**config.mk**
```make
export PLATFORM = asap7
export DESIGN_NAME = mem_port_arbiter
export DESIGN_NICKNAME = d
export VERILOG_FILES = /design/src/rtl/mem_arb_pkg.sv /design/src/rtl/mem_arb_pick.sv /design/src/rtl/mem_port_arbiter.sv
export SDC_FILE = /design/constraint.sdc
export NUM_CORES = 1
export LEC_CHECK = 0
export BUFFER_PORTS_ARGS = -buffer_cell BUFx2_ASAP7_75t_R
export CAP_MARGIN = 20
export CORE_UTILIZATION = 50
export CORNER = TC
export DETAILED_ROUTE_END_ITERATION = 6
export GPL_ROUTABILITY_DRIVEN = 0
export MAX_ROUTING_LAYER = M5
export PLACE_DENSITY = 0.83
export SKIP_LAST_GASP = 1
export SYNTH_ARGS = -nofsm -noshare
export SYNTH_HDL_FRONTEND = slang
export SYNTH_HIERARCHICAL = 1
export SYNTH_MINIMUM_KEEP_SIZE = 0
export SYNTH_SLANG_ARGS = --single-unit
```
**constraint.sdc**
```tcl
# times in ps, capacitances in fF
create_clock -name clk -period 300 [get_ports clk]
set_input_delay 0 -clock clk [delete_from_list [all_inputs] [get_ports clk]]
set_output_delay 0 -clock clk [all_outputs]
set_load 2 [all_outputs]
```
**src/rtl/mem_arb_pkg.sv**
```systemverilog
// Shared types and elaboration helpers for mem_port_arbiter.
// The MEM_ARB_RR_EN macro selects round-robin arbitration; without it, arbitration is fixed priority.
package mem_arb_pkg;

    typedef enum logic [1:0] {
        IDLE   = 2'd0,
        ACCESS = 2'd1,
        DONE   = 2'd2
    } arb_state_t;

    // Index width for n channels; never narrower than one bit.
    function automatic int clog2(input int n);
        int w;
        w = 1;
        while ((1 << w) < n) w++;
        return w;
    endfunction

    function automatic bit nch_ok(input int n);
        return n >= 2;
    endfunction

endpackage

```
**src/rtl/mem_arb_pick.sv**
```systemverilog
// Combinational winner selection: request vector plus last-served pointer to winning index.
// The MEM_ARB_RR_EN macro selects round-robin starting after the pointer; without it, the lowest index wins.
module mem_arb_pick
    import mem_arb_pkg::*;
#(
    parameter int NCH = 2,
    parameter int IW  = clog2(NCH)
) (
    input  logic [NCH-1:0] i_req,
    input  logic [IW-1:0]  i_ptr,
    output logic [IW-1:0]  o_idx,
    output logic           o_vld
);

`ifdef MEM_ARB_RR_EN
    logic [IW-1:0] w_cand;

    // Scan from farthest to nearest so the channel right after the pointer is assigned last and wins.
    always_comb begin
        o_idx  = '0;
        o_vld  = 1'b0;
        w_cand = '0;
        for (int k = NCH; k >= 1; k--) begin
            w_cand = IW'((int'(i_ptr) + k) % NCH);
            if (i_req[w_cand]) begin
                o_idx = w_cand;
                o_vld = 1'b1;
            end
        end
    end
`else
    logic          w_unused_ptr;
    logic [IW-1:0] w_cand;

    assign w_unused_ptr = ^i_ptr;

    always_comb begin
        o_idx  = '0;
        o_vld  = 1'b0;
        w_cand = '0;
        for (int i = NCH - 1; i >= 0; i--) begin
            w_cand = IW'(i);
            if (i_req[w_cand]) begin
                o_idx = w_cand;
                o_vld = 1'b1;
            end
        end
    end
`endif

endmodule

```
**src/rtl/mem_port_arbiter.sv**
```systemverilog
// Arbitrates NCH requesters onto one shared memory port; FSM IDLE -> ACCESS -> DONE.
// The MEM_ARB_RR_EN macro enables round-robin arbitration (default build: fixed priority, channel 0 highest).
module mem_port_arbiter
    import mem_arb_pkg::*;
#(
    parameter int AW  = 32,
    parameter int DW  = 32,
    parameter int NCH = 2
) (
    input  logic              clk,
    input  logic              rst_n,
    input  logic [NCH-1:0]    req,
    input  logic [NCH-1:0]    we,
    input  logic [NCH*AW-1:0] addr,
    input  logic [NCH*DW-1:0] wdata,
    output logic [NCH-1:0]    gnt,
    output logic [NCH-1:0]    done,
    output logic [DW-1:0]     rdata,
    output logic              mem_en,
    output logic              mem_we,
    output logic [AW-1:0]     mem_addr,
    output logic [DW-1:0]     mem_wdata,
    input  logic [DW-1:0]     mem_rdata,
    input  logic              mem_ready
);

    localparam int IW = clog2(NCH);

    if (!nch_ok(NCH)) begin : g_nch_check
        $error("mem_port_arbiter: NCH must be at least 2");
    end

    arb_state_t    r_state;
    logic [IW-1:0] w_idx;
    logic          w_vld;
    logic [IW-1:0] w_ptr;
    logic [AW-1:0] w_addr  [NCH];
    logic [DW-1:0] w_wdata [NCH];

    for (genvar g = 0; g < NCH; g++) begin : g_unpack
        assign w_addr[g]  = addr[g*AW +: AW];
        assign w_wdata[g] = wdata[g*DW +: DW];
    end

    mem_arb_pick #(
        .NCH (NCH),
        .IW  (IW)
    ) u_pick (
        .i_req (req),
        .i_ptr (w_ptr),
        .o_idx (w_idx),
        .o_vld (w_vld)
    );

`ifdef MEM_ARB_RR_EN
    logic [IW-1:0] r_ptr;
    logic [IW-1:0] r_idx;

    // Pointer starts at the last channel so channel 0 is searched first after reset.
    always_ff @(posedge clk or negedge rst_n) begin
        if (!rst_n) begin
            r_ptr <= IW'(NCH - 1);
            r_idx <= '0;
        end else begin
            if (r_state == IDLE && w_vld) r_idx <= w_idx;
            if (r_state == DONE)          r_ptr <= r_idx;
        end
    end

    assign w_ptr = r_ptr;
`else
    assign w_ptr = '0;
`endif

    always_ff @(posedge clk or negedge rst_n) begin
        if (!rst_n) begin
            r_state   <= IDLE;
            gnt       <= '0;
            done      <= '0;
            mem_en    <= 1'b0;
            mem_we    <= 1'b0;
            mem_addr  <= '0;
            mem_wdata <= '0;
            rdata     <= '0;
        end else begin
            case (r_state)
                IDLE: begin
                    if (w_vld) begin
                        mem_addr  <= w_addr[w_idx];
                        mem_wdata <= w_wdata[w_idx];
                        mem_we    <= we[w_idx];
                        mem_en    <= 1'b1;
                        gnt       <= NCH'(1) << w_idx;
                        r_state   <= ACCESS;
                    end
                end
                ACCESS: begin
                    // Address and write data stay frozen until the memory acknowledges.
                    if (mem_ready) begin
                        rdata   <= mem_rdata;
                        mem_en  <= 1'b0;
                        mem_we  <= 1'b0;
                        done    <= gnt;
                        r_state <= DONE;
                    end
                end
                DONE: begin
                    done    <= '0;
                    gnt     <= '0;
                    r_state <= IDLE;
                end
                default: r_state <= IDLE;
            endcase
        end
    end

endmodule

```
==> results.md, run 1 <==
* Yosys warnings at 33
* Reg2reg end: mem_addr[16]
* Final design utilization at 88.3%
* Top_reg_cell synth: DFFASRHQNx1
* Max Root-Sink Buffers at 2
* I/O pin count at 269
* Hold Path Class: in -> reg
* Final-report setup violation count at 20
* Routed vias at 9,455
* Ranking of synthesized cells by area: DFFASRHQNx1 (49%), AOI21x1 (9.4%), INVx1 (9.3%), OA211x2 (9.3%), NAND2x1 (7.1%)
* Mapped Area at 80.5 um2
* Starting Density at 51.3%
* Max Clock Freq at 3260 MHz
* DPL Wire Length at 1480 um
* Fin crit period at 307 ps
* Std-Cell Rows at 46
* Largest net degree at the start of global routing at 72
* RSZ-0062 raised after global routing: false
* H-tree levels at 3
* FF-to-FF setup slack at -7 ps
* Final hold violations at 0
* Core area at 157 um2
* I/O Buffers at 268
* Async SR Flop Fraction at 100%
* DRC errors left at 0
* Reg-to-Reg Start: r_state[1]
* Crit. End Element: flop
* Layout cell share with drive strength beyond 1 at 57.9%
* Initial DRC count at 241
* Netlist cell types at 28
* Register area share after synthesis at 49.0%
* Status: finished with violations
* Max_cap viols at 0
* Design area at 139 um2
* Failing checks: negative setup slack
* WL final at 3110 um
* Slowest stage delay, CP at 76 ps
* Number of synthesized register bits at 104
* Startpoint types: flop
* Worst-margin pin slew at 145 ps
* Final ANT Viol Nets at 0
* WP data required at 350 ps
* GR Overflow Total at 0
* Worst-path fanout max at 67
* Worst setup margin at -6.52 ps
* Leak at 105 nW
* Worst-path cell chain: AND3x2 > BUFx6f > OA211x2 > BUFx2 > AOI21x1 > BUFx2
* TritonCTS clock tree: built
* Wire length per cell at 2.09 um
* Slowest library cell on the worst path: DFFASRHQNx1
* Most common library cells after synthesis: INVx1 (172), DFFASRHQNx1 (104), AOI21x1 (65), NAND2x1 (65), OA211x2 (64)
* Placed cell area at 105 um2
* VDD IR-drop max at 5260 uV
* Number of CTS-inserted buffers at 9
* Number of cells after detailed placement at 1,037
* Die area at 216 um2
* Crit share post-route at 102%
* Clk sinks at 104
* Reg2reg path depth at 6
* Clk slew on worst S/H paths at 31 ps
* ANT cells at 0
* Area share of the largest cell type after synthesis at 49.0%
* First-pass GRT wire length at 3530 um
* Critical path type: reg -> reg
* Total track usage at 16.9%
* Vias/cell at 6.36
* Vias in the first global route at 7,447
* Most frequent cell after synthesis: INVx1
* Slew Viols, Final at 0
* CTS Root Buffer Type: BUFx4
* Max Clock Skew at 5.15 ps
* Syn avg cell area at 0.133 um2
* Die Ht at 14.7 um
* Syn Inst Count at 604
* Filler cells at 501
* Final non-filler cell total at 1,486
* Drt pass-1 iters at 5
* Cell taking the most area after synthesis: DFFASRHQNx1
* Layout Nets at 1,556
* Setup TNS at -77.4 ps
* Worst Setup SP: r_state[1]
* Max_slew headroom at 54.8%
* Most used cell, CP: BUFx2
* PwrDens at 16,400 nW/um2
* WP data arrival at 356 ps
* Die W at 14.7 um
* Post-layout power at 0.00227 W
* P&R area growth vs syn at 72.3%
* Clk Latency, worst-skew pair at 67 ps
* Crit path to: mem_addr[16]
worst max-delay path: cells and delay by family (launching register included):
family	cells	cell delay, ps
AO/OA/AOI/OAI	2	81
flip-flops	1	76
AND/OR/NAND/NOR	1	27
buffers and inverters	3	70
per-layer routing:
metal | track usage (%) | routed length [um]
M2 | 26.0 | 796
M3 | 26.3 | 1660
M4 | 3.85 | 411
M5 | 7.49 | 241
M6 | - | 0
M7 | - | 0
flip-flops by register name, summed over array words and instances, names as in the netlist:
name / cells
r_state: 2
mem_en: 1
gnt: 2
mem_addr: 32
mem_we: 1
done: 2
rdata: 32
mem_wdata: 32
worst min-delay path by stage:
stage,start,to,slack [ps],cells past startpoint
final,addr[49],mem_addr[17],1,6
after global routing,addr[49],mem_addr[17],0.07,6
after CTS,addr[27],mem_addr[27],-33,4
after global placement,rst_n,mem_wdata[13],16,1
after floorplan,rst_n,done[0],-21,0
after detailed placement,rst_n,mem_wdata[13],16,1
stage by stage:
step                worst slack, ps  hold slack [ps]
detailed placement             63.2             15.9
CTS                            34.3            -33.1
finish                        -6.52             1.16
global placement               67.4             15.8
global route                  0.799           0.0705
floorplan                      80.1            -21.2
final cells by class:
class	count	area, um2	share of cell area (%)
timing repair buffer	716	53.1	38.3
sequential	104	39.4	28.4
multi-input combinational	281	29.6	21.3
inverter	173	7.58	5.47
tie	104	4.55	3.28
tap	92	2.68	1.94
clock buffer	12	1.37	0.989
clock inverter	4	0.321	0.231
repair_timing:
action / in CTS / in global routing
endpoints found under the hold margin: 134 / 70
hold buffers: 212 / 219
setup buffers: 0 / 2
gates resized for setup: 0 / 0
setup endpoints to repair: 0 / 1
report_power, final:
group	switching [W]	internal (W)
clock	0.000138	0.0000887
combinational	0.000594	0.000597
sequential	0.000148	0.000706
total	0.000880	0.00139
kinds of logic after synthesis:
kind of cell           synth area share, %
and+or+nand+nor                       12.4
DFF                                   49.0
AOI/OAI and AO/OA                     24.4
other                                0.109
buffers and inverters                 14.1
cell usage in the layout, fill, tap and decap left out, drive strengths merged:
master     Yosys  final
AND2           3      3
AO22           2      2
OAI22          3      3
OA31           1      1
INV          173    177
AO21          36     36
AO211          1      1
AOI21         65     65
NAND2         65     65
TIEHI          1    104
OA21           1      1
OR3            1      1
AOI22          1      1
DFFASRHQN    104    104
AND3           2      2
AND4          32     32
OR2            3      3
OA211         64     64
NOR2           1      1
BUF           44    728
Note: power is estimated with default switching activity, not from simulation.
==> run 2: changes to the inputs <==
- GPL_ROUTABILITY_DRIVEN: 0 -> default
- HOLD_SLACK_MARGIN: default -> 12.0
==> results.md, run 2 (synthesis gave the netlist of run 1 again) <==
* Status: finished with violations
* Failing checks: negative hold slack, negative setup slack
* Number of CTS-inserted buffers at 9 (unchanged)
* I/O Buffers at 268 (unchanged)
* ANT cells at 0 (unchanged)
* Most common cell after layout, fill and taps aside: BUFx2
* Clk sinks at 104 (unchanged)
* Fin crit period at 314 ps (+7.07 ps)
* FF-to-FF setup slack at -14 ps (-7 ps)
* Reg2reg path depth at 6 (unchanged)
* Drt pass-1 iters at 4 (-1)
* Place WS at 63.2 ps (unchanged)
* Vias/cell at 6.34 (-0.30%)
* Final-report setup violation count at 25 (+25%)
* Initial DRC count at 220 (-8.7%)
* Hold Path Class: in -> reg
* CTS Root Buffer Type: BUFx4
* Core area at 157 um2 (unchanged)
* DRC errors left at 0 (unchanged)
* Final design utilization at 90.1% (+1.8 points)
* Reg2reg end: mem_addr[16]
* Max_slew headroom at 54.6% (-0.24 points)
* H-tree levels at 3 (unchanged)
* Final non-filler cell total at 1,525 (+2.6%)
* Clk slew on worst S/H paths at 31 ps (about the same)
* Crit path to: mem_addr[16]
* Slew Viols, Final at 0 (unchanged)
* Slowest stage delay, CP at 76 ps (about the same)
* Crit share post-route at 105% (+2.4 points)
* P&R area growth vs syn at 75.8%
* DPL Wire Length at 1480 um (unchanged)
* Max Clock Freq at 3190 MHz (-2.3%)
* Die Ht at 14.7 um (unchanged)
* Final hold violations at 4 (+4)
* Commonest non-fill, non-tap cells in the layout: BUFx2 (738), INVx1 (172), DFFASRHQNx1 (104), TIEHIx1 (104)
* TritonCTS clock tree: built
* Hold WS at -15.7 ps (-16.9 ps)
* Slowest library cell on the worst path: DFFASRHQNx1
* Final ANT Viol Nets at 0 (unchanged)
* Reg-to-Reg Start: r_state[1]
* Buf+Inv Stages, Crit Path at 3 (unchanged)
* Max Root-Sink Buffers at 2 (unchanged)
* Layout Nets at 1,595 (+2.5%)
* I/O pin count at 269 (unchanged)
* Layout cell share with drive strength beyond 1 at 59.0% (+1.1 points)
* Post-cts sizing count at 0 (unchanged)
* Std-Cell Rows at 46 (unchanged)
* First-pass GRT wire length at 3550 um (+0.57%)
* Max_cap viols at 0 (unchanged)
* RSZ-0062 raised after global routing: false
* VDD IR-drop max at 5820 uV (+11%)
* Startpoint types: flop
* WP data required at 350 ps (about the same)
* Starting Density at 51.3% (unchanged)
* Routability congestion estimate at 0.623
* Die area at 216 um2 (unchanged)
* PwrDens at 16,200 nW/um2 (-0.86%)
* Clk Latency, worst-skew pair at 66 ps (about the same)
* GR Overflow Total at 0 (unchanged)
* Total track usage at 16.9% (+0.087 points)
* Worst setup margin at -13.6 ps (-7.07 ps)
* Die W at 14.7 um (unchanged)
* Largest net degree at the start of global routing at 72 (unchanged)
* Worst-path fanout max at 67 (unchanged)
* Max Clock Skew at 4.85 ps (-0.305 ps)
* Cell family with most CP delay: compound AO/OA/AOI/OAI gates
* Wire length per cell at 2.09 um (about the same)
* Worst-path cell chain: AND3x2 > BUFx6f > OA211x2 > BUFx2 > AOI21x1 > BUFx2
* Routed vias at 9,674 (+2.3%)
* Crit path depth at 6 (unchanged)
* Worst Setup SP: r_state[1]
* WP data arrival at 364 ps (+8 ps)
* Leak at 108 nW (+2.9%)
* Critical path type: reg -> reg
* Post-layout power at 0.00230 W (+1.2%)
* WL final at 3190 um (+2.6%)
* Most used cell, CP: BUFx2
* Worst-margin pin slew at 145 ps (+0.769 ps)
* Crit. End Element: flop
* Number of cells after detailed placement at 1,037 (unchanged)
* Biggest regs: mem_addr x32, mem_wdata x32, rdata x32
* Vias in the first global route at 7,495 (+0.64%)
==> run 2: changes by cell type in the layout (fill, tap and decap cells not counted) <==
cell / before / now
BUFx2: 699 / 738
==> run 2: worst min-delay path by stage <==
stage	slack [ps]	cells after the start	end	start
2_1_floorplan	-21	0	done[0]	rst_n
3_3_place_gp	16	1	mem_wdata[13]	rst_n
3_5_place_dp	16	1	mem_wdata[13]	rst_n
4_1_cts	-33	4	mem_wdata[14]	wdata[14]
5_1_grt	-17	5	mem_addr[22]	addr[22]
6_report	-16	5	mem_addr[22]	addr[22]
==> run 2: layer usage <==
metal	vias up	track usage [%]	wire, um
M7	-	-	0
M2	4903	26.4	801
M6	0	-	0
M4	236	3.55	418
M1	3453	-	-
M5	0	7.16	239
M3	1082	26.7	1730
==> run 2: area by class of cell <==
cell class / count / area (um2)
flip-flops and latches: 104 / 39.4
well taps: 92 / 2.68
fillers: 480 / 15.5
clock inverters: 4 / 0.321
repair buffers: 755 / 55.9
tie cells: 104 / 4.55
multi-input cells: 281 / 29.6
clock buffers: 12 / 1.37
inverters: 173 / 7.58
==> run 2: repair_timing <==
| item | CTS | global route |
|---|---|---|
| setup buffers | 0 | 2 |
| hold buffers | 214 | 256 |
| endpoints found under the setup margin | 0 | 4 |
| hold endpoints to repair | 135 | 74 |
==> run 2: power by group <==
| group | internal (W) | total (W) | switching [W] |
|---|---|---|---|
| registers | 0.000706 | 0.000855 | 0.000149 |
| clock network | 0.0000888 | 0.000231 | 0.000142 |
| logic | 0.000613 | 0.00121 | 0.000600 |
| total | 0.00141 | 0.00230 | 0.000891 |
==> run 2: worst reg2reg max path: cells and delay by family (launching register included) <==
family / cells / stage delay, ps
flops: 1 / 76
simple gates: 1 / 28
compound gates: 2 / 124
buf+inv: 3 / 71
==> run 2: stage by stage <==
step | setup TNS (ps) | area, um2
after floorplan | 0 | 84.9
after global placement | 0 | 105
after detailed placement | 0 | 105
after CTS | 0 | 123
after global routing | 0 | 141
final | -219 | 141
==> run 3: changes to the inputs <==
==> constraint.sdc (replaced) <==
# times in ps, capacitances in fF
create_clock -name clk -period 300 [get_ports clk]
set_input_delay 60 -clock clk [delete_from_list [all_inputs] [get_ports clk]]
set_output_delay 60 -clock clk [all_outputs]
set_load 2 [all_outputs]
==> results.md, run 3 (synthesis gave the netlist of run 1 again) <==
* PwrDens at 18,100 nW/um2 (+12%)
* Buf+Inv Stages, Crit Path at 2 (-1)
* Clk Latency, worst-skew pair at 68 ps (about the same)
* WL final at 1950 um (-39%)
* Max Clock Freq at 3990 MHz (+25%)
* Most Crowded Layer GR: M2
* Max_cap viols at 0 (unchanged)
* Number of CTS-inserted buffers at 9 (unchanged)
* Slowest library cell on the worst path: DFFASRHQNx1
* Largest net degree at the start of global routing at 45 (-38%)
* Worst-path fanout max at 44 (-34%)
* Die W at 14.7 um (unchanged)
* P_int at 0.00121 W (-14%)
* Total track usage at 14.5% (-2.4 points)
* Die area at 216 um2 (unchanged)
* Starting Density at 51.3% (unchanged)
* Clk pwr share at 12.5% (+2.4 points)
* WP data required at 346 ps (-4 ps)
* Max Root-Sink Buffers at 2 (unchanged)
* FF-to-FF setup slack at 49 ps (+63 ps)
* Core area at 157 um2 (unchanged)
* Routed vias at 6,612 (-32%)
* Comb pwr share at 44.6% (-8.2 points)
* Max_slew headroom at 53.9% (-0.69 points)
* Number of cells after detailed placement at 1,045 (+0.77%)
* Crit share post-route at 83.6% (-21 points)
* Final hold violations at 0 (-4)
* Final non-filler cell total at 1,062 (-30%)
* Fin crit period at 251 ps (-62.8 ps)
* Startpoint types: flop
* Commonest non-fill, non-tap cells in the layout: BUFx2 (268), INVx1 (172), DFFASRHQNx1 (104), TIEHIx1 (104)
* DR WL M3 at 868 um (-50%)
* Die Ht at 14.7 um (unchanged)
* Initial DRC count at 241 (+9.5%)
* Reg-to-Reg Start: r_state[1]
* Setup TNS at 0 ps (+219 ps)
* Vias in the first global route at 6,318 (-16%)
* Layout Nets at 1,132 (-29%)
* TritonCTS clock tree: built
* Std-Cell Rows at 46 (unchanged)
* M3 usage at 20.5% (-6.2 points)
* H-tree levels at 3 (unchanged)
* Wl on M2 at 651 um (-19%)
* Vias/cell at 6.23 (-1.9%)
* Final-report setup violation count at 0 (-100%)
* VDD IR-drop max at 4830 uV (-17%)
* I/O pin count at 269 (unchanged)
* Max Clock Skew at 5.84 ps (+0.991 ps)
* WP data arrival at 297 ps (-67 ps)
* GR Overflow Total at 0 (unchanged)
* Crit. End Element: flop
* I/O Buffers at 268 (unchanged)
* Worst-path cell chain: INVx1 > OR2x2 > BUFx6f > AOI21x1
* RSZ-0062 raised after global routing: false
* Slowest stage delay, CP at 73 ps (-3 ps)
* Hold Path Class: in -> async
* Drt pass-1 iters at 3 (-1)
* DPL Wire Length at 1560 um (+5.0%)
* Net Sw Frac at 38.2% (-0.56 points)
* NetSw at 0.000749 W (-16%)
* First-pass GRT wire length at 3060 um (-14%)
* Slew Viols, Final at 0 (unchanged)
* DRC errors left at 0 (unchanged)
* CTS Root Buffer Type: BUFx4
* Layout cell share with drive strength beyond 1 at 39.5% (-20 points)
* Worst Setup SP: r_state[1]
* Setup Buffers After CTS at 0 (unchanged)
* Clk slew on worst S/H paths at 32 ps (about the same)
* M4 wire len at 254 um (-39%)
* M2 Track Usage GR at 24.9% (-1.5 points)
* Cell family with most CP delay: flip-flops
* Clk sinks at 104 (unchanged)
* Worst-margin pin slew at 148 ps (+2.19 ps)
* Status: completed
* Biggest regs: mem_addr x32, mem_wdata x32, rdata x32
* Routability congestion estimate at 0.654 (+5.0%)
* Seq pwr share at 42.8% (+5.6 points)
* Global-route track usage on M4 at 4.00% (+0.45 points)
* Wire length per cell at 1.84 um (-12%)
* Post-cts sizing count at 0 (unchanged)
* P&R area growth vs syn at 34.3%
* Critical path type: reg -> reg
* ANT cells at 0 (unchanged)
* Hold WS at 18.4 ps (+34.1 ps)
* Most common cell after layout, fill and taps aside: BUFx2
* Final ANT Viol Nets at 0 (unchanged)
* Leak at 73.0 nW (-32%)
* Hold_buf cts at 1 (-99.5%)
==> run 3: changes by cell type in the layout (fill, tap and decap cells not counted) <==
| cell | previous run | this run |
|---|---|---|
| INVx5 | 0 | 1 |
| CKINVDCx5p33 | 0 | 1 |
| INVx3 | 2 | 1 |
| INVx4 | 2 | 1 |
| BUFx8 | 1 | 0 |
| BUFx6f | 7 | 9 |
| BUFx3 | 9 | 15 |
| BUFx2 | 738 | 268 |
==> run 3: layer usage <==
layer	share of wire, %	vias up
M3	44	496
M6	0	0
M7	0	-
M4	13	172
M5	9.2	0
M1	-	2527
M2	33	3417
==> run 3: per-stage QoR <==
stage / power, W / setup slack, ps / area [um2] / util [%]
after floorplan: 0.00140 / 62.5 / 84.9 / -
after global placement: 0.00172 / 38.2 / 106 / 67.5
final: 0.00196 / 49.2 / 108 / 68.9
after detailed placement: 0.00174 / 37.0 / 106 / 67.5
after CTS: 0.00197 / 51.1 / 108 / 68.9
after global routing: 0.00204 / 43.3 / 108 / 68.9
==> run 3: area by class of cell <==
class	instances	area, um2
tap	92	2.68
inverter	173	7.58
multi-input combinational	281	29.6
timing repair buffer	292	22.2
tie	104	4.55
sequential	104	39.4
clock inverter	4	0.583
fill	880	48.8
clock buffer	12	1.53
==> run 3: path summary, 6_finish.rpt <==
| path | endpoint | cells past startpoint |
|---|---|---|
| setup reg to reg | mem_addr[2] | 4 |
| max in group asynchronous | mem_addr[2] | 3 |
| hold reg to reg | mem_addr[14] | 1 |
| setup / recovery | mem_addr[2] | 4 |
| hold / removal | mem_wdata[13] | 2 |
| min in group clk | rdata[4] | 3 |
==> run 3: power groups by stage <==
stage	logic (W)	registers [W]	clock network, W
2_1_floorplan	0.000569	0.000833	0
3_3_place_gp	0.000873	0.000851	0
3_5_place_dp	0.000883	0.000854	0
6_report	0.000875	0.000840	0.000246
4_1_cts	0.000884	0.000841	0.000248
5_1_grt	0.000922	0.000853	0.000261
